### src/rtl/pc_sequencer.sv
// Program counter with prioritised next-PC selection and a hardware return-address stack.
// Stack overflow/underflow are reported through sticky flags; faulting calls/returns degrade.
module pc_sequencer #(
    parameter int unsigned     PC_W        = 8,
    parameter int unsigned     STACK_DEPTH = 4,
    parameter logic [PC_W-1:0] RESET_PC    = '0
) (
    input  logic                               i_clk,
    input  logic                               i_rstn,
    input  logic                               i_stall,
    input  logic                               i_pi,
    input  logic                               i_pl,
    input  logic                               i_ms,
    input  logic                               i_call,
    input  logic                               i_ret,
    input  logic                               i_clr_err,
    input  logic [PC_W-1:0]                    i_target,
    output logic [PC_W-1:0]                    o_pc,
    output logic [$clog2(STACK_DEPTH+1)-1:0]   o_sp,
    output logic                               o_full,
    output logic                               o_empty,
    output logic                               o_ovf,
    output logic                               o_unf,
    output logic                               o_redirect
);

    localparam int unsigned SP_W = $clog2(STACK_DEPTH + 1);

    logic [PC_W-1:0] pc_q, pc_d;
    logic [SP_W-1:0] sp_q, sp_d;
    logic            ovf_q, ovf_d;
    logic            unf_q, unf_d;
    logic            redirect_q, redirect_d;

    logic [PC_W-1:0] stack_q [STACK_DEPTH];
    logic [PC_W-1:0] stack_top;
    logic [PC_W-1:0] pc_inc;
    logic            push;
    logic            full;
    logic            empty;

    assign full   = (sp_q == SP_W'(STACK_DEPTH));
    assign empty  = (sp_q == '0);
    assign pc_inc = pc_q + PC_W'(1);

    // Entry sp-1 is the top; entries at or above sp are never selected.
    always_comb begin
        stack_top = '0;
        for (int i = 0; i < int'(STACK_DEPTH); i++) begin
            if (sp_q == SP_W'(i + 1)) begin
                stack_top = stack_q[i];
            end
        end
    end

    always_comb begin
        pc_d       = pc_q;
        sp_d       = sp_q;
        ovf_d      = ovf_q;
        unf_d      = unf_q;
        redirect_d = redirect_q;
        push       = 1'b0;

        if (!i_stall) begin
            redirect_d = 1'b0;
            if (i_clr_err) begin
                ovf_d = 1'b0;
                unf_d = 1'b0;
            end

            if (i_ret) begin
                if (!empty) begin
                    pc_d       = stack_top;
                    sp_d       = sp_q - SP_W'(1);
                    redirect_d = 1'b1;
                end else begin
                    unf_d = 1'b1;
                end
            end else if (i_call) begin
                if (!full) begin
                    push       = 1'b1;
                    sp_d       = sp_q + SP_W'(1);
                    pc_d       = i_target;
                    redirect_d = 1'b1;
                end else begin
                    // Call with no room to push falls through as a plain increment.
                    pc_d  = pc_inc;
                    ovf_d = 1'b1;
                end
            end else if (i_pl) begin
                pc_d       = i_target;
                redirect_d = 1'b1;
            end else if (i_ms) begin
                // Same-width add is the sign-extended add truncated to PC_W.
                pc_d       = pc_q + i_target;
                redirect_d = 1'b1;
            end else if (i_pi) begin
                pc_d = pc_inc;
            end
        end
    end

    always_ff @(posedge i_clk or negedge i_rstn) begin
        if (!i_rstn) begin
            pc_q       <= RESET_PC;
            sp_q       <= '0;
            ovf_q      <= 1'b0;
            unf_q      <= 1'b0;
            redirect_q <= 1'b0;
        end else begin
            pc_q       <= pc_d;
            sp_q       <= sp_d;
            ovf_q      <= ovf_d;
            unf_q      <= unf_d;
            redirect_q <= redirect_d;
        end
    end

    // Stack contents need no reset; only sp qualifies them.
    always_ff @(posedge i_clk) begin
        for (int i = 0; i < int'(STACK_DEPTH); i++) begin
            if (push && (sp_q == SP_W'(i))) begin
                stack_q[i] <= pc_inc;
            end
        end
    end

    assign o_pc       = pc_q;
    assign o_sp       = sp_q;
    assign o_full     = full;
    assign o_empty    = empty;
    assign o_ovf      = ovf_q;
    assign o_unf      = unf_q;
    assign o_redirect = redirect_q;

endmodule

### config.mk
export PLATFORM = asap7
export DESIGN_NAME = pc_sequencer
export DESIGN_NICKNAME = d
export VERILOG_FILES = /design/src/rtl/pc_sequencer.sv
export SDC_FILE = /design/constraint.sdc
export NUM_CORES = 1
export LEC_CHECK = 0
export BUFFER_PORTS_ARGS = -buffer_cell BUFx4_ASAP7_75t_R
export CAP_MARGIN = 10
export CORE_ASPECT_RATIO = 0.6
export CORE_MARGIN = 2.5
export CORE_UTILIZATION = 50
export CORNER = BC
export CTS_CLUSTER_SIZE = 30
export DETAILED_ROUTE_END_ITERATION = 6
export PLACE_DENSITY_LB_ADDON = 0.12
export SETUP_SLACK_MARGIN = 40.0
export SLEW_MARGIN = 20
export SYNTH_ARGS = -nofsm -noshare
export SYNTH_HDL_FRONTEND = slang
export SYNTH_SLANG_ARGS = --single-unit
### constraint.sdc
# times in ps, capacitances in fF
create_clock -name i_clk -period 748 [get_ports i_clk]
set_input_delay 112.2 -clock i_clk [delete_from_list [all_inputs] [get_ports i_clk]]
set_output_delay 112.2 -clock i_clk [all_outputs]
set_load 5 [all_outputs]
# --- Word-level counts from Yosys, hierarchy flattened ---
# Memories as Yosys holds them, arrays and structs flattened.
# Cells that the tools add are included.
op_classes:
  n_addsub: 4
  eq_ne: 6
  muxes: 48
  bitwise_logic: 1
  n_reduce_logical: 12
op_table:
  columns: ["cell", "n"]
  rows:
  - ["$mux 8", 14]
  - ["$mux 1", 27]
  - ["$reduce_or 8->1", 3]
  - ["$mux 3", 4]
  - ["$add 8x1->8 const B", 1]
  - ["$add 8x8->8", 1]
  - ["$eq 3x2->1 const B", 2]
  - ["$mux 2", 3]
  - ["$reduce_bool 5->1", 1]
  - ["$logic_and 1x1->1", 4]
  - ["$ne 2x2->1 const B", 2]
  - ["$reduce_and 4->1", 1]
  - ["$add 3x1->3 const B", 1]
  - ["$eq 3x1->1 const B", 1]
  - ["$eq 3x3->1 const B", 1]
  - ["$logic_not 3->1", 1]
  - ["$reduce_and 3->1", 1]
  - ["$sub 3x1->3 const B", 1]
  - ["$reduce_bool 2->1", 1]
  - ["$not 1->1", 1]
totals:
  reg_bits: 14
  ram_bits: 32
  in_bits: 17
  out_inout_bits: 16
  word_cells: 77
  memories: 1
memory_table:
  columns: ["name", "depth", "width", "read_ports", "rd_ports_with_merged_regs", "write_ports", "line", "rtl"]
  rows:
  - ["stack_q", 4, 8, 4, 0, 1, "35", "logic [PC_W-1:0] stack_q [STACK_DEPTH];"]

# --- Depth between registers and ports, before layout ---
# Gate-level depths: netlist of run 1.
logic_depth:
  depth_word: 12
  ltp_mapped: 11
  ltp_nobuf: 10

# --- Worst setup path after synthesis of run 1 ---
# No wires, ideal clock.
synth_path:
  path_type: "input to register"
  from: "input port i_target[3]"
  to: "register pc_q[7], in the netlist o_pc[7]"
  setup_ps: 5.9
  t_arrival_ps: 292.8
  required_time_ps: 742.1
  path_slack_ps: 449.3
  cell_stages: 8
  path_buffers: 1
  path_cell_list: "BUFx2 -> INVx1 -> AO221x1 -> AOI221x1 -> OR5x1 -> AND3x1 -> OR4x1 -> OA211x2"
synth_via:
  elab_chain_cells: 5
synth_rtl:
  columns: ["element", "line", "rtl"]
  rows:
  - ["from (decl)", "17", "input logic [PC_W-1:0] i_target,"]
  - ["$add 8x8->8", "95", "pc_d = pc_q + i_target;"]
  - ["$mux 8", "93", "end else if (i_ms) begin"]
  - ["$mux 8", "90", "end else if (i_pl) begin"]
  - ["$mux 8", "79", "end else if (i_call) begin"]
  - ["$mux 8", "71", "if (i_ret) begin"]
  - ["to (signal assigned)", "111", "pc_q <= pc_d;"]
  - ["to (decl)", "29", "logic [PC_W-1:0] pc_q, pc_d;"]
# Every way passes these cells.
# A chain may end at the register's enable or synchronous reset.

# --- Worst setup path in the final report of run 1 ---
layout_path:
  from: "register sp_q[0], in the netlist o_sp[0]"
  to: "output port o_full"
layout_via:
  elab_chain_cells: 1
layout_rtl:
  columns: ["element", "line", "rtl"]
  rows:
  - ["from (decl)", "30", "logic [SP_W-1:0] sp_q, sp_d;"]
  - ["from (signal assigned)", "112", "sp_q <= sp_d;"]
  - ["$eq 3x3->1", "42", "assign full = (sp_q == SP_W'(STACK_DEPTH));"]
  - ["to (decl)", "20", "output logic o_full,"]
# Every way passes these cells.

==> results of run 1 <==
==> per-stage QoR <==
| step | cell area, um2 | power [mW] | hold slack (ps) | utilization, % |
|---|---|---|---|---|
| CTS | 48.9 | 0.638 | 39.7 | 57.8 |
| global route | 48.9 | 0.659 | 40.3 | 57.8 |
| floorplan | 44.7 | 0.519 | 37.5 | - |
| finish | 48.9 | 0.638 | 40.4 | 57.8 |
| detailed placement | 47.7 | 0.570 | 39.6 | 56.5 |
| global placement | 47.7 | 0.570 | 39.6 | 56.5 |
==> worst max-delay path: stages (launching register included) <==
cell and delay, ps:
DFFASRHQNx1 75, NAND2x1 28, OR2x2 36, INVx2 19, BUFx4 27
==> sequential cells by signal (all words and copies together), names as in the netlist <==
signal / count
o_redirect: 1
o_ovf: 1
o_sp: 3
stack_q: 32
o_unf: 1
o_pc: 8
==> layout make-up <==
type                    count  area share (%)
flip-flops and latches     46            29.9
clock buffers               7            2.18
clock inverters             1           0.149
tie cells                  14            1.25
inverters                  30            2.71
repair buffers             32            6.68
multi-input cells         248            54.0
well taps                  52            3.10
==> Yosys cell counts (3+ instances only) <==
cell,number,area [um2]
OA21x2,30,3.06
NOR2x1,23,2.01
AOI21x1,3,0.350
AO21x1,40,3.50
AND2x2,19,1.66
BUFx2,19,1.39
DFFHQNx1,32,9.33
AOI211x1,3,0.525
DFFASRHQNx1,14,5.31
OR4x1,4,0.408
MAJx2,3,0.394
OA211x2,9,1.05
AND4x1,5,0.510
AOI22x1,5,0.729
XNOR2x2,9,1.44
AO221x1,5,0.729
OR3x1,19,1.66
NAND2x1,28,2.45
OAI21x1,6,0.700
AOI221x1,3,0.612
INVx1,29,1.27
OR2x2,5,0.437
AND3x1,5,0.437
OA22x2,4,0.583
OA222x2,3,0.525
OAI22x1,5,0.729
==> cells by family after synthesis <==
logic type      Yosys count  synth area share (%)
buf+inv                  52                  6.88
fa+ha+maj                 4                  1.36
flops                    46                  33.2
simple gates            111                  22.6
xor+xnor                 11                  4.03
compound gates          122                  31.8
other cells               1                0.0992
==> per-layer routing <==
metal,wire [um],GRT usage [%],vias to the layer above
M7,0,0,-
M6,0,0,0
M5,19,1.09,0
M4,100,2.23,22
M3,411,9.29,184
M2,469,15.2,1831
M1,-,-,1264
==> worst max-delay path by stage <==
stage                        startpoint                   to  depth (start not counted)
detailed placement                i_ret  o_pc[7]$_DFFE_PN0P_                          8
global placement                  i_ret  o_pc[7]$_DFFE_PN0P_                          8
global route        o_sp[0]$_DFFE_PN0P_               o_full                          4
CTS                 o_sp[0]$_DFFE_PN0P_               o_full                          4
floorplan                   i_target[3]  o_pc[7]$_DFFE_PN0P_                          8
finish              o_sp[0]$_DFFE_PN0P_               o_full                          4
==> power by group through the flow <==
stage / Clock [mW] / Combinational [mW] / Sequential [mW]
floorplan: 0 / 0.314 / 0.205
CTS: 0.0707 / 0.342 / 0.226
global placement: 0 / 0.340 / 0.230
global route: 0.0737 / 0.356 / 0.230
finish: 0.0704 / 0.342 / 0.226
detailed placement: 0 / 0.340 / 0.230
==> flow_metrics.env, run 1 <==
export IMPL_status="finished clean"
export IMPL_htree_levels=2
export IMPL_synth_cells=347
export IMPL_drt_iter0_markers=80
export IMPL_die_area_um2=210
export IMPL_ioPinCount=33
export IMPL_syn2layout_area_growth_pct=10.8
export IMPL_core_um2=84.5
export IMPL_finalHoldViolations=0
export IMPL_final_max_slew_viol_count=0
export IMPL_fillers=466
export IMPL_cp_start_kind="flip-flop"
export IMPL_ys_ff_latch=46
export IMPL_multi_input_area_um2=26.4
export IMPL_worst_pin_slew_ps=104
export IMPL_place_inst=422
export IMPL_cts_num_sinks=46
export IMPL_final_cell_mix="AO21x1, BUFx4, DFFHQNx1"
export IMPL_vias_per_cell=7.68
export IMPL_ys_seq_area_share_pct=33.2
export IMPL_min_path_type="flip-flop to flip-flop"
export IMPL_cts_root_buf="BUFx4"
export IMPL_hold_start="o_ovf$_DFFE_PN0N_"
export IMPL_cts_tree="built"
export IMPL_setup_violations=0
export IMPL_p_seq_share_pct=35.5
export IMPL_ys_warn_count=1
export IMPL_cp_required_ps=636
export IMPL_switching_share_pct=38.9
export IMPL_wl_per_cell_um=2.33
export IMPL_seq_area_um2=14.6
export IMPL_timing_final_crit_share_pct=46.7
export IMPL_drc=0
export IMPL_final_cells=430
export IMPL_ys_flop_type="DFFHQNx1"
export IMPL_critPathCaptureType="output pin"
export IMPL_r2r_end="o_pc[7]$_DFFE_PN0P_"
export IMPL_r2r_cells=8
export IMPL_whs_endpoint="o_ovf$_DFFE_PN0N_"
export IMPL_fp_row_count=26
export IMPL_holdPathStages=1
export IMPL_final_setup_worst_slack_ps=399
export IMPL_cts_buffer_depth=2
export IMPL_finalSetupTns_ps=0
export IMPL_cp_max_fo=14
export IMPL_p_per_area_nw_per_um2=13100
export IMPL_yosys_cell_types_count=39
export IMPL_layout_commonest_cell="AO21x1"
export IMPL_skew_ps=3.00
export IMPL_grt_setup_unrepaired="no"
export IMPL_synth_area_um2=44.1
export IMPL_post_dp_hpwl_um=773
export IMPL_total_leakage_power_nw=28.0
export IMPL_ys_async_sr_fraction_pct=30.4
export IMPL_clk_latency_ps=44
export IMPL_p_clk_share_pct=11.0
export IMPL_die_y_um=12.3
export IMPL_drtAntennaViolNets=0
export IMPL_arrival_ps=237
export IMPL_avgSynthCellArea_um2=0.127
export IMPL_grt_max_degree=17
export IMPL_combPwrFrac_pct=53.5
export IMPL_clk_pin_slew_worst_paths_ps=21
export IMPL_gp_congestion=0.578
export IMPL_ctsResizeCount=0
export IMPL_initial_utilization_pct=52.2
export IMPL_diodes=0
export IMPL_fmax_mhz=2860
export IMPL_num_vias=3301
export IMPL_rr_startpoint="o_sp[1]$_DFFE_PN0P_"
export IMPL_grt_pass1_vias=2951
export IMPL_postCtsSetupBuffers=0
export IMPL_firstDrtPassIters=3
export IMPL_cap_violations=0
export IMPL_grt_pass1_wl_um=1570
export IMPL_final_layout_size_suffix_gt1_share_pct=33.3
export IMPL_relSlewSlack_pct=67.3
export IMPL_reg2reg_slack_ps=446
export IMPL_drt_total_wl_um=1000
export IMPL_cts_hold_buffers=0
export IMPL_layout_min_cycle_time_ps=349
export IMPL_p_sw_mw=0.249
export IMPL_die_width_um=17.1
export IMPL_place_ws_ps=426
export IMPL_io_buffers=32
export IMPL_final_nets=395
export IMPL_grt_ovfl_total=0
export IMPL_ir_worst_vdd_mv=2.54
export IMPL_grtUsageTotal_pct=5.71
export IMPL_numCtsBuffers=5
export IMPL_timing_worst_setup_path_type="flip-flop to output pin"
export IMPL_p_int_mw=0.390
Note: power is estimated with default switching activity, not from simulation.
==> run 2, diff against run 1 <==
clock period = 330 ps   (was 748 ps; I/O delays follow)
==> flow_metrics.env, run 2 (synthesized netlist as in run 1, its figures left out) <==
export IMPL_grt_setup_unrepaired="no"
export IMPL_clk_latency_ps=44
export IMPL_grtUsageTotal_pct=5.85
export IMPL_cts_buffer_depth=2
export IMPL_busiest_layer="M2"
export IMPL_cp_start_kind="flip-flop"
export IMPL_ioPinCount=33
export IMPL_total_leakage_power_nw=28.0
export IMPL_drt_total_wl_um=1020
export IMPL_cts_hold_buffers=0
export IMPL_syn2layout_area_growth_pct=11.2
export IMPL_grt_ovfl_total=0
export IMPL_final_cell_mix="AO21x1, BUFx4, DFFHQNx1"
export IMPL_numCtsBuffers=5
export IMPL_postCtsSetupBuffers=0
export IMPL_r2r_cells=7
export IMPL_worst_pin_slew_ps=111
export IMPL_grt_max_degree=17
export IMPL_place_ws_ps=61.5
export IMPL_post_dp_hpwl_um=776
export IMPL_skew_ps=2.52
export IMPL_vias_per_cell=7.79
export IMPL_final_layout_size_suffix_gt1_share_pct=34.4
export IMPL_io_buffers=32
export IMPL_reg2reg_slack_ps=57
export IMPL_gp_congestion=0.569
export IMPL_grt_pass1_wl_um=1610
export IMPL_use_m4_pct=2.21
export IMPL_status="finished clean"
export IMPL_die_width_um=17.1
export IMPL_timing_worst_setup_path_type="flip-flop to flip-flop"
export IMPL_htree_levels=2
export IMPL_diodes=0
export IMPL_finalSetupTns_ps=0
export IMPL_cts_root_buf="BUFx4"
export IMPL_cts_num_sinks=46
export IMPL_p_per_area_nw_per_um2=28900
export IMPL_ctsResizeCount=0
export IMPL_cp_required_ps=370
export IMPL_num_vias=3397
export IMPL_final_max_slew_viol_count=0
export IMPL_cp_max_fo=13
export IMPL_layout_commonest_cell="AO21x1"
export IMPL_layout_min_cycle_time_ps=273
export IMPL_fp_row_count=26
export IMPL_timing_final_crit_share_pct=82.6
export IMPL_final_nets=401
export IMPL_initial_utilization_pct=52.2
export IMPL_min_path_type="input port to asynchronous set/reset pin"
export IMPL_cap_violations=0
export IMPL_grt_pass1_vias=2969
export IMPL_rr_startpoint="o_sp[2]$_DFFE_PN0P_"
export IMPL_drt_iter0_markers=124
export IMPL_drtAntennaViolNets=0
export IMPL_final_setup_worst_slack_ps=57.3
export IMPL_clk_pin_slew_worst_paths_ps=20
export IMPL_finalHoldViolations=0
export IMPL_cts_tree="built"
export IMPL_relSlewSlack_pct=65.4
export IMPL_drc=0
export IMPL_largest_reg_flops=32
export IMPL_regMostFlops="stack_q"
export IMPL_wl_per_cell_um=2.34
export IMPL_firstDrtPassIters=4
export IMPL_fmax_mhz=3670
export IMPL_setup_violations=0
export IMPL_core_um2=84.5
export IMPL_die_area_um2=210
export IMPL_die_y_um=12.3
export IMPL_use_m2_pct=15.6
export IMPL_use_m3_pct=9.51
export IMPL_critPathCaptureType="flip-flop"
export IMPL_arrival_ps=313
export IMPL_ir_worst_vdd_mv=4.89
export IMPL_r2r_end="o_pc[7]$_DFFE_PN0P_"
run 2: worst max-delay path: stages (launching register included):
cell	delay, ps
DFFASRHQNx1	63
OR2x2	39
INVx2	21
AOI211x1	39
AO21x1	24
OR3x1	24
OR4x1	27
OA211x2	27
run 2: cell type report:
class	instances	area, um2
repair buffers	38	3.79
fillers	472	35.5
tie cells	14	0.612
clock buffers	7	0.700
clock inverters	1	0.0729
multi-input cells	248	26.4
flip-flops and latches	46	14.6
well taps	52	1.52
inverters	30	1.33
run 2: how the worst max path moves through the flow:
stage | from | end | cells past startpoint
4_1_cts | o_pc[0]$_DFFE_PN0P_ | o_pc[7]$_DFFE_PN0P_ | 7
6_report | o_sp[2]$_DFFE_PN0P_ | o_pc[7]$_DFFE_PN0P_ | 7
2_1_floorplan | o_pc[0]$_DFFE_PN0P_ | o_pc[6]$_DFFE_PN0P_ | 11
3_5_place_dp | o_pc[0]$_DFFE_PN0P_ | o_pc[7]$_DFFE_PN0P_ | 7
3_3_place_gp | o_pc[0]$_DFFE_PN0P_ | o_pc[7]$_DFFE_PN0P_ | 7
5_1_grt | o_pc[0]$_DFFE_PN0P_ | o_pc[7]$_DFFE_PN0P_ | 7
run 2: per-stage QoR:
step	std cells	util [%]	instance area [um2]	hold WS, ps	total power, mW
floorplan	360	-	44.7	32.6	1.18
global placement	428	57.1	48.3	39.5	1.30
detailed placement	428	57.1	48.3	38.8	1.30
CTS	436	58.0	49.0	6.14	1.42
global route	436	58.0	49.0	5.55	1.47
finish	436	58.0	49.0	5.61	1.42
run 2: routing by layer:
| layer | vias to the layer above | wire length (um) |
|---|---|---|
| M3 | 242 | 408 |
| M6 | 0 | 0 |
| M4 | 29 | 120 |
| M1 | 1276 | - |
| M2 | 1850 | 465 |
| M5 | 0 | 27 |
| M7 | - | 0 |
run 2: power breakdown:
part / switching (mW) / internal (mW) / total, mW
Sequential: 0.102 / 0.385 / 0.486
Combinational: 0.388 / 0.424 / 0.812
Clock: 0.0711 / 0.0493 / 0.120
Total: 0.560 / 0.859 / 1.42
==> run 3, diff against run 2 <==
ABC_AREA = 1   (was unset)
clock period = 270 ps   (was 330 ps; I/O delays follow)
==> flow_metrics.env, run 3 <==
export IMPL_io_buffers=32
export IMPL_vias_per_cell=6.86
export IMPL_synth_area_top_cells="DFFHQNx1, DFFASRHQNx1, NOR2x1, AO21x1, AOI21x1"
export IMPL_synth_commonest_cells="INVx1, NOR2x1, AO21x1"
export IMPL_min_path_type="input port to asynchronous set/reset pin"
export IMPL_cp_start_kind="flip-flop"
export IMPL_startpoint="o_sp[0]$_DFFE_PN0P_"
export IMPL_grt_pass1_wl_um=1550
export IMPL_wl_m4_um=97
export IMPL_fp_row_count=26
export IMPL_p_per_area_nw_per_um2=34500
export IMPL_grt_pass1_vias=2871
export IMPL_finalSetupTns_ps=0
export IMPL_yosysTopAreaCell="DFFHQNx1"
export IMPL_combPwrFrac_pct=56.9
export IMPL_post_dp_hpwl_um=821
export IMPL_cp_required_ps=301
export IMPL_synth_fa_ha_area_share_pct=0.721
export IMPL_ys_flop_type="DFFHQNx1"
export IMPL_multi_input_area_um2=26.9
export IMPL_drtAntennaViolNets=0
export IMPL_grt_setup_unrepaired="no"
export IMPL_p_seq_share_pct=33.9
export IMPL_syn2layout_area_growth_pct=10.7
export IMPL_total_leakage_power_nw=30.0
export IMPL_ys_seq_area_share_pct=31.5
export IMPL_synth_compound_area_share_pct=25.8
export IMPL_ys_async_sr_fraction_pct=30.4
export IMPL_htree_levels=2
export IMPL_final_core_util_pct=59.3
export IMPL_synth_xor_area_share_pct=5.18
export IMPL_cts_tree="built"
export IMPL_ioPinCount=33
export IMPL_ys_warn_count=1
export IMPL_fillers=478
export IMPL_setup_violations=0
export IMPL_cap_violations=0
export IMPL_routed_wl_m3_um=400
export IMPL_clk_latency_ps=44
export IMPL_p_clk_share_pct=9.1
export IMPL_avgSynthCellArea_um2=0.123
export IMPL_ys_ff_latch=46
export IMPL_ir_worst_vdd_mv=6.32
export IMPL_drt_iter0_markers=81
export IMPL_cts_num_sinks=46
export IMPL_final_cell_mix="INVx1, NOR2x1, AO21x1, BUFx4, DFFHQNx1"
export IMPL_seq_area_um2=14.6
export IMPL_rr_startpoint="o_sp[0]$_DFFE_PN0P_"
export IMPL_m2_length_um=474
export IMPL_p_sw_mw=0.779
export IMPL_num_vias=3231
export IMPL_cp_max_fo=7
export IMPL_die_area_um2=218
export IMPL_final_layout_size_suffix_gt1_share_pct=25.3
export IMPL_status="finished clean"
export IMPL_final_nets=436
export IMPL_skew_ps=3.00
export IMPL_clk_pin_slew_worst_paths_ps=21
export IMPL_wl_per_cell_um=2.13
export IMPL_largest_reg_flops=32
export IMPL_cts_root_buf="BUFx4"
export IMPL_diodes=0
export IMPL_firstDrtPassIters=2
export IMPL_regMostFlops="stack_q"
export IMPL_relSlewSlack_pct=80.4
export IMPL_synth_comb_area_leader="simple AND/OR/NAND/NOR gates"
export IMPL_die_width_um=17.4
export IMPL_layout_commonest_cell="INVx1"
export IMPL_finalHoldViolations=0
export IMPL_numCtsBuffers=5
export IMPL_initial_utilization_pct=53.5
export IMPL_synth_top_area_share_pct=20.1
export IMPL_worst_pin_slew_ps=62.6
export IMPL_drt_total_wl_um=1000
export IMPL_yosys_cell_types_count=40
export IMPL_synth_area_um2=46.5
export IMPL_synth_most_common_cell="INVx1"
export IMPL_fmax_mhz=4490
export IMPL_arrival_ps=254
export IMPL_p_int_mw=0.997
export IMPL_drc=0
export IMPL_yosys_area_share_simple_pct=26.2
export IMPL_grtUsageTotal_pct=5.69
export IMPL_die_y_um=12.5
export IMPL_cts_buffer_depth=2
export IMPL_final_max_slew_viol_count=0
export IMPL_timing_worst_setup_path_type="flip-flop to flip-flop"
export IMPL_gp_congestion=0.573
export IMPL_synth_cells=378
export IMPL_layout_min_cycle_time_ps=223
export IMPL_core_um2=86.8
export IMPL_grt_ovfl_total=0
export IMPL_critPathCaptureType="flip-flop"
export IMPL_grt_max_degree=16
export IMPL_switching_share_pct=43.9
export IMPL_timing_final_crit_share_pct=82.5
[run 3: critical path, stage by stage, from the launching register on]
cell and delay, ps:
DFFASRHQNx1 65, AND2x4 27, NAND2x1 25, NAND2x1 20, OAI21x1 23, INVx1 16, OAI21x1 12, NOR2x1 10
AOI21x1 9
[run 3: area by class of cell]
| class | count | share of cell area (%) |
|---|---|---|
| inverters | 65 | 5.92 |
| clock inverters | 1 | 0.142 |
| well taps | 52 | 2.95 |
| clock buffers | 7 | 1.59 |
| tie cells | 14 | 1.19 |
| multi-input cells | 249 | 52.3 |
| repair buffers | 37 | 7.51 |
| flip-flops and latches | 46 | 28.4 |
[run 3: kinds of logic (layout without fill, tap and decap cells)]
group           after synthesis  count (layout)
xor+xnor                     15              15
compound gates              107             107
fa+ha+maj                     2               2
buf+inv                      82             110
other cells                   1              14
flops                        46              46
simple gates                125             125
[run 3: path summary, 6_finish.rpt]
check	end	slack [ps]	cells after the start
min	o_sp[2]$_DFFE_PN0P_	7	2
max reg2reg	o_pc[4]$_DFFE_PN0P_	47	8
max	o_pc[4]$_DFFE_PN0P_	47	8
min reg2reg	o_unf$_DFFE_PN0N_	46	2
min in group i_clk	o_redirect$_DFFE_PN0N_	16	2
max in group asynchronous	o_pc[3]$_DFFE_PN0P_	247	2
[run 3: metrics by stage]
| step | setup WS, ps | instances | total power, mW | cell area (um2) | hold WS (ps) |
|---|---|---|---|---|---|
| final | 47.2 | 471 | 1.78 | 51.5 | 6.95 |
| after global routing | 42.5 | 471 | 1.84 | 51.5 | 8.19 |
| after CTS | 44.8 | 470 | 1.77 | 51.3 | 7.92 |
| after detailed placement | 49.7 | 460 | 1.61 | 50.2 | 46.2 |
| after global placement | 51.2 | 460 | 1.61 | 50.2 | 46.6 |
| after floorplan | 67.9 | 391 | 1.47 | 47.0 | 23.6 |
[run 3: timing repair]
action / in CTS / in global routing
setup buffers: 1 / 1
cloned: 0 / 0
gates resized for setup: 0 / 1
pin swaps: 0 / 1
hold buffers: 1 / 0
setup endpoints to repair: 1 / 2
endpoints found under the hold margin: 11 / 0
[run 3: metal layers]
layer	part of all wire [%]	global-route usage [%]
M7	0	0
M6	0	0
M5	2.9	1.38
M4	9.7	2.00
M3	40	9.08
M2	47	15.3
[run 3: power by group through the flow]
stage	clock network, mW	registers, mW	logic, mW
6_report	0.162	0.602	1.01
5_1_grt	0.171	0.612	1.05
4_1_cts	0.164	0.603	1.01
3_5_place_dp	0	0.615	0.994
3_3_place_gp	0	0.614	0.992
2_1_floorplan	0	0.578	0.890
